===== src/rtl/tdm_pkg.sv =====
// rtl/tdm_pkg.sv - shared types and sizes for the tdm_demux8 deserializer
//
// Purpose: frame geometry (slots per frame, slot index width), error counter
// width and the receive FSM state encoding.
package tdm_pkg;

  localparam int SLOTS    = 8;
  localparam int SLOT_W   = 3;
  localparam int ERRCNT_W = 8;

  typedef enum logic {
    HUNT    = 1'b0,
    COLLECT = 1'b1
  } state_t;

endpackage


===== src/rtl/tdm_slot_cnt.sv =====
// rtl/tdm_slot_cnt.sv - 3-bit slot index counter for the TDM deserializer
//
// Purpose: tracks which slot the next valid beat lands in.
// Ports:
//   clk, rst_n  clock, asynchronous active-low reset
//   load1       beat stored as slot 0 on a frame marker; next slot is 1
//   inc         beat stored at the current slot; advance modulo 8
//   slot        current slot index
//   wrap        current slot is the last slot of the frame
module tdm_slot_cnt
  import tdm_pkg::*;
(
  input  logic              clk,
  input  logic              rst_n,
  input  logic              load1,
  input  logic              inc,
  output logic [SLOT_W-1:0] slot,
  output logic              wrap
);

  logic [SLOT_W-1:0] slot_q;

  // load1 wins over inc: a realigning beat always restarts the frame.
  always_ff @(posedge clk or negedge rst_n) begin
    if (!rst_n) begin
      slot_q <= '0;
    end else if (load1) begin
      slot_q <= SLOT_W'(1);
    end else if (inc) begin
      slot_q <= slot_q + SLOT_W'(1);
    end
  end

  assign slot = slot_q;
  assign wrap = (slot_q == SLOT_W'(SLOTS - 1));

endmodule


===== src/rtl/tdm_demux8.sv =====
// rtl/tdm_demux8.sv - 8-slot TDM demultiplexer / deserializer with frame realignment
//
// Purpose: collects one slot per valid beat, realigns on frame_sync and
// publishes the eight slots as one parallel word with a one-cycle pulse.
// Optional feature macro: TDM_DEMUX_ERRCNT_EN (saturating sync-error counter).
// Ports:
//   clk, rst_n   clock, asynchronous active-low reset
//   din          serial slot data (WIDTH bits)
//   din_valid    din carries a slot this cycle
//   frame_sync   marks the beat as slot 0 (only when din_valid)
//   slot         slot index the next valid beat is stored into
//   dout         parallel frame, slot k at dout[k*WIDTH +: WIDTH]
//   dout_valid   one-cycle pulse when dout is updated
//   sync_err     one-cycle pulse after a misaligned frame_sync
//   err_cnt      saturating sync-error count (0 when the counter is not built)
module tdm_demux8
  import tdm_pkg::*;
#(
  parameter int WIDTH = 1
) (
  input  logic                   clk,
  input  logic                   rst_n,
  input  logic [WIDTH-1:0]       din,
  input  logic                   din_valid,
  input  logic                   frame_sync,
  output logic [SLOT_W-1:0]      slot,
  output logic [SLOTS*WIDTH-1:0] dout,
  output logic                   dout_valid,
  output logic                   sync_err,
  output logic [ERRCNT_W-1:0]    err_cnt
);

  // Shadow holds slots 0..6 only; slot 7 goes straight into dout.
  localparam int SHW = (SLOTS - 1) * WIDTH;

  state_t                 state_q, state_d;
  logic [SHW-1:0]         shadow_q;
  logic [SLOTS*WIDTH-1:0] dout_q;
  logic                   dout_valid_q;
  logic                   sync_err_q;

  logic                   cnt_load;
  logic                   cnt_inc;
  logic                   wr_zero;
  logic                   wr_cur;
  logic                   publish;
  logic                   err_d;
  logic                   wrap;

  tdm_slot_cnt u_slot_cnt (
    .clk   (clk),
    .rst_n (rst_n),
    .load1 (cnt_load),
    .inc   (cnt_inc),
    .slot  (slot),
    .wrap  (wrap)
  );

  always_ff @(posedge clk or negedge rst_n) begin
    if (!rst_n) begin
      state_q <= HUNT;
    end else begin
      state_q <= state_d;
    end
  end

  always_comb begin
    state_d  = state_q;
    cnt_load = 1'b0;
    cnt_inc  = 1'b0;
    wr_zero  = 1'b0;
    wr_cur   = 1'b0;
    publish  = 1'b0;
    err_d    = 1'b0;
    case (state_q)
      HUNT: begin
        if (din_valid && frame_sync) begin
          cnt_load = 1'b1;
          wr_zero  = 1'b1;
          state_d  = COLLECT;
        end
      end
      COLLECT: begin
        if (din_valid) begin
          if (frame_sync && (slot != '0)) begin
            // Misaligned marker: drop the partial frame, restart at slot 0.
            err_d    = 1'b1;
            cnt_load = 1'b1;
            wr_zero  = 1'b1;
          end else begin
            // Free-running: a marker at slot 0 is just a normal slot-0 beat.
            cnt_inc = 1'b1;
            if (wrap) begin
              publish = 1'b1;
            end else begin
              wr_cur = 1'b1;
            end
          end
        end
      end
      default: state_d = HUNT;
    endcase
  end

  always_ff @(posedge clk or negedge rst_n) begin
    if (!rst_n) begin
      shadow_q <= '0;
    end else begin
      for (int k = 0; k < SLOTS - 1; k++) begin
        if ((wr_zero && (k == 0)) || (wr_cur && (slot == SLOT_W'(k)))) begin
          shadow_q[k*WIDTH +: WIDTH] <= din;
        end
      end
    end
  end

  always_ff @(posedge clk or negedge rst_n) begin
    if (!rst_n) begin
      dout_q       <= '0;
      dout_valid_q <= 1'b0;
      sync_err_q   <= 1'b0;
    end else begin
      if (publish) begin
        dout_q <= {din, shadow_q};
      end
      dout_valid_q <= publish;
      sync_err_q   <= err_d;
    end
  end

  assign dout       = dout_q;
  assign dout_valid = dout_valid_q;
  assign sync_err   = sync_err_q;

`ifdef TDM_DEMUX_ERRCNT_EN
  logic [ERRCNT_W-1:0] err_cnt_q;

  always_ff @(posedge clk or negedge rst_n) begin
    if (!rst_n) begin
      err_cnt_q <= '0;
    end else if (err_d && (err_cnt_q != '1)) begin
      err_cnt_q <= err_cnt_q + ERRCNT_W'(1);
    end
  end

  assign err_cnt = err_cnt_q;
`else
  assign err_cnt = '0;
`endif

endmodule

===== config.mk =====
export PLATFORM = asap7
export DESIGN_NAME = tdm_demux8
export DESIGN_NICKNAME = d
export VERILOG_FILES = /design/src/rtl/tdm_pkg.sv /design/src/rtl/tdm_slot_cnt.sv /design/src/rtl/tdm_demux8.sv
export SDC_FILE = /design/constraint.sdc
export NUM_CORES = 1
export LEC_CHECK = 0
export BUFFER_PORTS_ARGS = -buffer_cell BUFx2_ASAP7_75t_R
export CAP_MARGIN = 40
export CORE_ASPECT_RATIO = 1.5
export CORE_MARGIN = 1
export CORE_UTILIZATION = 40
export CORNER = TC
export CTS_CLUSTER_DIAMETER = 8
export DETAILED_ROUTE_END_ITERATION = 6
export PLACE_DENSITY_LB_ADDON = 0.3
export SYNTH_ARGS = -nofsm -noshare
export SYNTH_HDL_FRONTEND = slang
export SYNTH_SLANG_ARGS = --single-unit

===== constraint.sdc =====
# times in ps, capacitances in fF
create_clock -name clk -period 222 [get_ports clk]
set_input_delay 22.2 -clock clk [delete_from_list [all_inputs] [get_ports clk]]
set_output_delay 22.2 -clock clk [all_outputs]
set_load 0.5 [all_outputs]

==> results.py, run 1 <==
metrics = {
    "grt": {
        "grt_max_degree": 22,
        "grt_pass1_wl_um": 459,
        "track_usage": 0.05322,
        "grt.overflow.total": 0,
        "first_global_vias": 1095,
    },
    "yosys": {
        "yosys.area.top_type": "DFFASRHQNx1",
        "synth.distinct_cells": 24,
        "synth_ff_type": "DFFASRHQNx1",
        "syn-instance-count": 113,
        "ys_seq_area_frac": 0.5065,
        "synthesis.area_um2": 15.72,
        "yosys-top-cells-count": "DFFASRHQNx1 (21), INVx1 (20), BUFx2 (11)",
        "synthArstFlopShare": 1.000,
        "yosysMostFrequentCell": "DFFASRHQNx1",
        "yosys.area.top_type_share": 0.5065,
        "ys_warn_count": 1,
        "synth.avg_cell_area_um2": 0.1391,
        "synth_seq_cells": 21,
        "yosys-top-cells-area": "DFFASRHQNx1 (51%), OA21x2 (6.5%), INVx1 (5.6%), BUFx2 (5.1%), AO21x1 (4.5%)",
    },
    "critical_path": {
        "cp_slowest_cell": "DFFASRHQNx1",
        "path_cells": "OR3x1 -> OR4x2 -> INVx5 -> BUFx3 -> OA21x2",
        "max_stage_delay_ps": 68,
        "cp.arrival_ps": 258,
        "rr_worst_depth": 5,
        "cp_max_fo": 4,
        "crit_type": "flip-flop to flip-flop",
        "end_kind": "flip-flop",
        "startpoint_type": "flip-flop",
        "worstPathRequired_ps": 254,
    },
    "timing": {
        "fin_worst_skew_ps": 3.766,
        "rsz0062_at_grt": "yes",
        "fin_hold_ws_ps": 3.060,
        "layout_setup_ws_ps": -3.768,
        "max_freq_ghz": 4.429,
        "worst_slew_pin_slew_ps": 95.08,
        "hold_viol_final": 0,
        "finalSetupViolCount": 7,
        "finalCritPeriodShare": 1.017,
        "max-slew-margin-rel": 0.7029,
        "maxSlewViolCount": 0,
        "fin_crit_ps": 225.8,
        "setup_tns_ps": -22.47,
    },
    "detailed_routing": {
        "dr.pass1.iters": 2,
        "first_iter_violations": 13,
        "vias_per_cell": 5.027,
        "drtAntennaViolNets": 0,
        "route.detailed.drc": 0,
        "routed_wl_um": 279,
        "wl_per_cell_um": 1.268,
        "vias": 1106,
    },
    "layout": {
        "post_route_cells_drive_above_1_share": 0.3415,
        "final_cells": 220,
        "postLayoutCellArea_um2": 20.38,
        "n_antenna_cell": 0,
        "layout.nets": 170,
        "areaGrowthSynthToFinish_pct": 29.69,
    },
    "power": {
        "internal-power_w": 0.0002841,
        "powerDensity_nw_per_um2": 20600,
        "p_leak_nw": 13.50,
        "peakVddDrop_mv": 6.170,
        "pwr-share-seq": 0.465,
        "switchingPower_w": 0.0001358,
        "power_frac_clock": 0.123,
        "sw_frac_of_total": 0.3234,
        "combPwrFrac": 0.412,
    },
    "cts": {
        "cts_tree": "done",
        "cts_root_buf": "BUFx2",
        "clock_path_buffers": 2,
        "cts_buffers": 3,
        "cts_sinks": 21,
        "clkTransAtPathRegs_ps": 35,
        "clk_latency_ps": 46,
        "ctsHtreeMaxLevel": 1,
    },
    "floorplanning": {
        "dieArea_um2": 68.88,
        "core_area_um2": 38.37,
        "initial_core_util": 0.4096,
        "floorplan.rows": 28,
        "ioPinCount": 26,
        "die_w_um": 7.118,
        "die_y_um": 9.677,
    },
    "placement": {
        "port_buffers": 17,
        "hpwl_um": 213.5,
        "place_ws_ps": -1.193,
        "gp_congestion": 0.5212,
        "place_area_um2": 19.14,
        "dp.cells": 206,
    },
    "min_path": {
        "min_path_cells": 4,
        "hp-class": "primary input to flip-flop",
    },
    "run": {
        "drv_cap": 0,
    },
    "outcome": {
        "status": "complete, but fails checks",
        "violations": "setup timing",
    },
}
-- final timing paths --
check	from	to	slack, ps
setup / recovery	u_slot_cnt.slot[1]	dout[6]	-4
hold / removal	din_valid	u_slot_cnt.slot[2]	3
setup reg to reg	u_slot_cnt.slot[1]	dout[6]	-4
hold reg to reg	shadow_q[3]	dout[3]	65
max in group asynchronous	rst_n	dout[1]	183
min in group asynchronous	rst_n	state_q	12
-- cells by family (layout without fill, tap and decap cells) --
| logic type | Yosys count | count (layout) | synth area share |
|---|---|---|---|
| buffers and inverters | 35 | 59 | 0.1484 |
| and+or+nand+nor | 32 | 32 | 0.1929 |
| AOI/OAI and AO/OA | 23 | 23 | 0.1466 |
| DFF | 21 | 21 | 0.5065 |
| other | 2 | 29 | 0.005566 |
-- through the flow --
step,total power [W],util
6_report,0.0004199,0.5312
5_1_grt,0.0004367,0.5312
4_1_cts,0.0004123,0.5167
3_5_place_dp,0.0003572,0.4989
3_3_place_gp,0.0003542,0.4989
2_1_floorplan,0.0003179,-
-- area by class of cell --
type	instances	area [um^2]
Fill cell	236	17.99
Sequential cell	21	7.961
Multi-Input combinational cell	55	5.395
Timing Repair Buffer	34	2.843
Tap cell	56	1.633
Tie cell	29	1.268
Inverter	21	0.9914
Clock buffer	4	0.2916
-- state kept, by name, indices dropped and copies added (netlist names) --
| register | cells |
|---|---|
| state_q | 1 |
| sync_err | 1 |
| dout_valid | 1 |
| dout | 8 |
| shadow_q | 7 |
| u_slot_cnt.slot | 3 |
-- layout by cell type (no fill, tap or decap), types with 2 or more instances in the layout --
| cell | Yosys | final |
|---|---|---|
| AOI21x1 | 3 | 3 |
| AND3x1 | 3 | 3 |
| OA21x2 | 10 | 10 |
| BUFx2 | 11 | 25 |
| AND5x1 | 3 | 3 |
| TIELOx1 | 1 | 8 |
| BUFx6f | 2 | 3 |
| AND4x1 | 4 | 4 |
| AO21x1 | 8 | 8 |
| DFFASRHQNx1 | 21 | 21 |
| TIEHIx1 | 1 | 21 |
| OR3x1 | 2 | 2 |
| INVx1 | 20 | 19 |
| BUFx3 | 0 | 10 |
| NAND2x1 | 8 | 8 |
| NOR2x1 | 5 | 4 |
| OR4x1 | 2 | 2 |
| OR2x2 | 2 | 2 |
-- critical path: cells and delay by family (launching register included) --
kind | cells | cell delay [ps]
simple gates | 2 | 88
compound gates | 1 | 21
buf+inv | 2 | 33
flops | 1 | 68
-- per-layer routing --
layer,wire length (um),track usage
M7,0,0
M6,0,0
M5,15,0.02571
M4,20,0.01825
M3,152,0.1182
M2,91,0.09510
-- repair_timing --
item	in CTS	in global routing
setup endpoints to repair	9	13
pin swaps	1	0
resized for setup	0	3
hold endpoints to repair	22	1
hold buffers	3	1
setup buffers	2	4
-- power by group through the flow --
stage	Sequential (W)	Clock, W	Combinational, W
after global routing	0.000198	0.0000554	0.000183
after CTS	0.000196	0.0000527	0.000163
after floorplan	0.000193	0	0.000125
after detailed placement	0.000200	0	0.000157
final	0.000195	0.0000515	0.000173
after global placement	0.000199	0	0.000155
(Power assumes the default switching activity.)
==> run 2: changes to the inputs <==
Settings changed: CORE_ASPECT_RATIO 1.5 to default, CORE_UTILIZATION 40 to 49.
==> run 2 against run 1 <==
The flow still finishes with violations (setup timing). Register-to-register slack better by 2 ps. Clock skew up 0.47 ps. Combinational power about the same. Core utilization up 11 points. Via count up 2.5%. Die area down 15%. Critical path type unchanged. Largest cell class unchanged. Highest routed layer unchanged.
==> results.py, run 2 (synthesis results as in run 1) <==
metrics = {
    "floorplanning": {
        "floorplan.rows": 20,
        "ioPinCount": 26,
        "dieArea_um2": 58.72,
        "die_w_um": 7.663,
        "die_y_um": 7.663,
        "initial_core_util": 0.5183,
        "core_area_um2": 30.33,
    },
    "power": {
        "switchingPower_w": 0.0001351,
        "peakVddDrop_mv": 10.68,
        "internal-power_w": 0.0002852,
        "pwr-share-seq": 0.465,
        "p_leak_nw": 12.78,
        "power_frac_clock": 0.121,
        "powerDensity_nw_per_um2": 21450,
        "combPwrFrac": 0.415,
        "sw_frac_of_total": 0.3214,
    },
    "critical_path": {
        "cp.arrival_ps": 268,
        "end_kind": "flip-flop",
        "startpoint_type": "flip-flop",
        "worstPathRequired_ps": 266,
        "crit_type": "flip-flop to flip-flop",
        "r2r-end": "dout[0]",
        "r2r_start": "state_q",
        "reg2reg_slack_ps": -2,
        "rr_worst_depth": 6,
        "cp_max_fo": 7,
    },
    "grt": {
        "track_usage": 0.06153,
        "first_global_vias": 1039,
        "grt.overflow.total": 0,
        "grt_max_degree": 22,
        "grt_pass1_wl_um": 464,
    },
    "cts": {
        "cts_tree": "done",
        "clk_latency_ps": 47,
        "cts_sinks": 21,
        "ctsHtreeMaxLevel": 1,
        "clock_path_buffers": 2,
        "cts_root_buf": "BUFx2",
        "cts_buffers": 3,
        "clkTransAtPathRegs_ps": 35,
    },
    "layout": {
        "layout_common_cells": "BUFx2 (25), DFFASRHQNx1 (21), TIEHIx1 (21)",
        "final_common_cell": "BUFx2",
        "largest_reg_flops": 8,
        "areaGrowthSynthToFinish_pct": 24.68,
        "layout.nets": 169,
        "postLayoutCellArea_um2": 19.60,
        "final_cells": 203,
        "fillers": 188,
        "n_antenna_cell": 0,
        "post_route_cells_drive_above_1_share": 0.3313,
    },
    "timing": {
        "max_freq_ghz": 4.459,
        "layout_setup_ws_ps": -2.252,
        "finalSetupViolCount": 3,
        "hold_viol_final": 0,
        "fin_crit_ps": 224.3,
        "rsz0062_at_grt": "yes",
        "maxSlewViolCount": 0,
        "fin_worst_skew_ps": 4.232,
        "worst_slew_pin_slew_ps": 91.34,
        "finalCritPeriodShare": 1.010,
        "max-slew-margin-rel": 0.7146,
    },
    "detailed_routing": {
        "route.detailed.drc": 0,
        "vias": 1134,
        "routed_wl_um": 266,
        "first_iter_violations": 42,
        "drtAntennaViolNets": 0,
        "wl_per_cell_um": 1.310,
        "vias_per_cell": 5.586,
        "dr.pass1.iters": 2,
    },
    "placement": {
        "hpwl_um": 198,
        "port_buffers": 17,
        "gp_congestion": 0.4810,
        "place_ws_ps": -0.1132,
        "place_area_um2": 18.56,
        "dp.cells": 190,
    },
    "min_path": {
        "hp-class": "primary input to flip-flop",
        "hp-start": "din_valid",
        "min_path_cells": 4,
        "hold_end": "u_slot_cnt.slot[2]",
    },
    "outcome": {
        "violations": "setup timing",
        "status": "complete, but fails checks",
    },
    "run": {
        "drv_cap": 0,
    },
}
-- run 2: cell types whose count changed in the layout (fill, tap and decap cells not counted) --
cell    change
BUFx6f      -3
BUFx4f      +1
INVx2       +1
NOR2x1      +1
NOR2x2      -1
-- run 2: worst max-delay path, stage by stage (launching register included) --
cell and delay [ps]:
DFFASRHQNx1 67, OR3x1 36, OR4x2 54, INVx5 16, BUFx4f 21, NAND2x1 8, OA21x2 18
-- run 2: how the worst max path moves through the flow --
stage | start | endpoint | slack (ps) | depth (start not counted)
final | state_q | dout[0] | -2 | 6
after global routing | u_slot_cnt.slot[1] | dout[7] | -8 | 5
after CTS | state_q | dout[7] | -0.7 | 5
after floorplan | state_q | dout[0] | -16 | 5
after global placement | state_q | dout[7] | 1 | 5
after detailed placement | state_q | dout[0] | -0.1 | 6
-- run 2: area by class of cell --
type,count,area (um^2),area share
inverters,21,0.9914,0.05060
clock buffers,4,0.2916,0.01488
flip-flops and latches,21,7.961,0.4063
multi-input cells,55,5.336,0.2723
repair inverters,1,0.05832,0.002976
tie cells,29,1.268,0.06473
well taps,40,1.166,0.05952
repair buffers,32,2.522,0.1287
-- run 2: metrics by stage --
stage          TNS [ps]  hold WS [ps]  power (W)    util
2_1_floorplan    -124.8         1.037  0.0003179       -
3_3_place_gp          0         38.02  0.0003595  0.6120
3_5_place_dp    -0.1132         38.76  0.0003623  0.6120
4_1_cts          -1.253        0.7687  0.0004144  0.6351
5_1_grt          -36.60         4.877  0.0004384  0.6462
6_report         -5.591         6.160  0.0004203  0.6462
-- run 2: timing repair --
| item | CTS | global route |
|---|---|---|
| cloned | 1 | 0 |
| endpoints found under the setup margin | 4 | 13 |
| hold buffers | 2 | 2 |
| pin swaps | 1 | 0 |
| endpoints found under the hold margin | 21 | 2 |
| setup buffers | 2 | 2 |
| resized for setup | 1 | 1 |
-- run 2: layer usage --
layer / global-route usage / wire length (um)
M7: 0 / 0
M6: 0 / 0
M5: 0.02958 / 14
M4: 0.03110 / 32
M3: 0.1211 / 133
M2: 0.1219 / 85
-- run 2: power groups by stage --
stage	Clock, W	Combinational, W	Sequential, W
floorplan	0	0.000125	0.000193
global placement	0	0.000160	0.000200
detailed placement	0	0.000162	0.000200
CTS	0.0000509	0.000168	0.000196
global route	0.0000550	0.000185	0.000198
finish	0.0000507	0.000174	0.000195
==> run 3: changes to the inputs <==
Settings changed: PLACE_DENSITY from default to 0.83, PLACE_DENSITY_LB_ADDON 0.3 to default.
==> run 3 against run 2 <==
The run now ends clean. Clock power grew 32%. Die area is the same. Global-route usage shrank 0.34 points. Non-clock buffer count grew 3.
==> results.py, run 3 (synthesis results as in run 1) <==
metrics = {
    "outcome": {
        "status": "complete, no violations",
    },
    "timing": {
        "worst_slew_pin_slew_ps": 87.86,
        "finalSetupViolCount": 0,
        "fin_crit_ps": 218.6,
        "maxSlewViolCount": 0,
        "finalCritPeriodShare": 0.9845,
        "rsz0062_at_grt": "yes",
        "max-slew-margin-rel": 0.7254,
        "fin_hold_ws_ps": 3.726,
        "setup_tns_ps": 0,
        "max_freq_ghz": 4.575,
        "hold_viol_final": 0,
        "fin_worst_skew_ps": 4.753,
    },
    "critical_path": {
        "cp_slowest_cell": "DFFASRHQNx1",
        "rr_worst_depth": 5,
        "reg2reg_slack_ps": 3,
        "cp_max_fo": 7,
        "cp.arrival_ps": 253,
        "crit_type": "flip-flop to flip-flop",
        "r2r_start": "state_q",
        "max_stage_delay_ps": 66,
        "path_cells": "OR3x1 -> OR4x2 -> INVx5 -> AND2x2 -> AO21x1",
        "r2r-end": "dout[7]",
        "end_kind": "flip-flop",
        "crit_start": "state_q",
        "worstPathRequired_ps": 257,
        "startpoint_type": "flip-flop",
    },
    "detailed_routing": {
        "vias_per_cell": 5.189,
        "dr.pass1.iters": 4,
        "drtAntennaViolNets": 0,
        "routed_wl_um": 265,
        "wl_per_cell_um": 1.286,
        "first_iter_violations": 36,
        "vias": 1069,
        "route.detailed.drc": 0,
    },
    "placement": {
        "dp.cells": 190,
        "hpwl_um": 193.3,
        "port_buffers": 17,
        "gp_congestion": 0.4837,
    },
    "power": {
        "p_leak_nw": 13.57,
        "peakVddDrop_mv": 12.24,
        "pwr-share-seq": 0.452,
        "internal-power_w": 0.0002954,
        "switchingPower_w": 0.0001347,
        "sw_frac_of_total": 0.3132,
        "combPwrFrac": 0.392,
        "power_frac_clock": 0.155,
        "powerDensity_nw_per_um2": 21490,
    },
    "cts": {
        "cts_tree": "done",
        "clkTransAtPathRegs_ps": 37,
        "cts_sinks": 21,
        "ctsHtreeMaxLevel": 1,
        "cts_buffers": 3,
        "clock_path_buffers": 2,
        "cts_root_buf": "BUFx2",
        "clk_latency_ps": 48,
    },
    "grt": {
        "track_usage": 0.05818,
        "grt_pass1_wl_um": 441,
        "grt.overflow.total": 0,
        "grt_max_degree": 22,
        "first_global_vias": 1021,
    },
    "floorplanning": {
        "core_area_um2": 30.33,
        "ioPinCount": 26,
        "initial_core_util": 0.5183,
        "die_w_um": 7.663,
        "die_y_um": 7.663,
        "floorplan.rows": 20,
        "dieArea_um2": 58.72,
    },
    "layout": {
        "utilization": 0.6601,
        "largest_reg_flops": 8,
        "layout_common_cells": "BUFx2 (24), DFFASRHQNx1 (21), TIEHIx1 (21)",
        "post_route_cells_drive_above_1_share": 0.3494,
        "n_antenna_cell": 0,
        "final_cells": 206,
        "layout.nets": 172,
        "areaGrowthSynthToFinish_pct": 27.37,
        "final_common_cell": "BUFx2",
    },
    "min_path": {
        "hp-class": "primary input to flip-flop",
        "hold_end": "u_slot_cnt.slot[2]",
        "min_path_cells": 4,
        "hp-start": "din_valid",
    },
    "run": {
        "drv_cap": 0,
    },
}
[run 3: power groups by stage]
stage	logic (W)	registers (W)	clock network, W
after floorplan	0.000125	0.000193	0
after global placement	0.000160	0.000198	0
after detailed placement	0.000163	0.000199	0
after CTS	0.000167	0.000195	0.0000675
after global routing	0.000180	0.000197	0.0000710
final	0.000169	0.000195	0.0000668
[run 3: worst max path at each step]
stage | to | cells after the start | slack, ps
CTS | dout[7] | 5 | -0.02
finish | dout[7] | 5 | 3
floorplan | dout[0] | 5 | -16
detailed placement | dout[1] | 6 | 2
global route | dout[7] | 5 | -4
global placement | shadow_q[1] | 5 | 5
[run 3: area by class of cell]
class / count / area, um^2
Tap cell: 40 / 1.166
Sequential cell: 21 / 7.961
Clock buffer: 4 / 0.4228
Inverter: 21 / 0.9914
Multi-Input combinational cell: 55 / 5.395
Tie cell: 29 / 1.268
Timing Repair Buffer: 35 / 2.756
Timing Repair inverter: 1 / 0.05832
Fill cell: 172 / 10.31
[run 3: layer usage]
| layer | global-route usage | wire, um |
|---|---|---|
| M2 | 0.1185 | 86 |
| M3 | 0.1184 | 137 |
| M4 | 0.02332 | 29 |
| M5 | 0.02525 | 11 |
| M6 | 0 | 0 |
| M7 | 0 | 0 |
[run 3: metrics by stage]
stage | setup slack [ps] | total power [W] | area [um^2]
CTS | -0.02165 | 0.0004299 | 19.64
floorplan | -16.11 | 0.0003179 | 16.90
finish | 3.435 | 0.0004301 | 20.02
global placement | 4.525 | 0.0003583 | 18.56
global route | -3.551 | 0.0004478 | 20.02
detailed placement | 1.898 | 0.0003613 | 18.56
[run 3: worst max-delay path: cells and delay by family (launching register included)]
kind	cells	cell delay (ps)
AOI/OAI and AO/OA	1	15
DFF	1	66
and+or+nand+nor	3	110
buffers and inverters	1	15
[run 3: repair_timing]
action                                  CTS  global route
hold buffers                              3             1
cloned                                    0             1
resized for setup                         0             2
endpoints found under the hold margin    22             1
endpoints found under the setup margin    2            10
setup buffers                             5             2
pin swaps                                 0             1
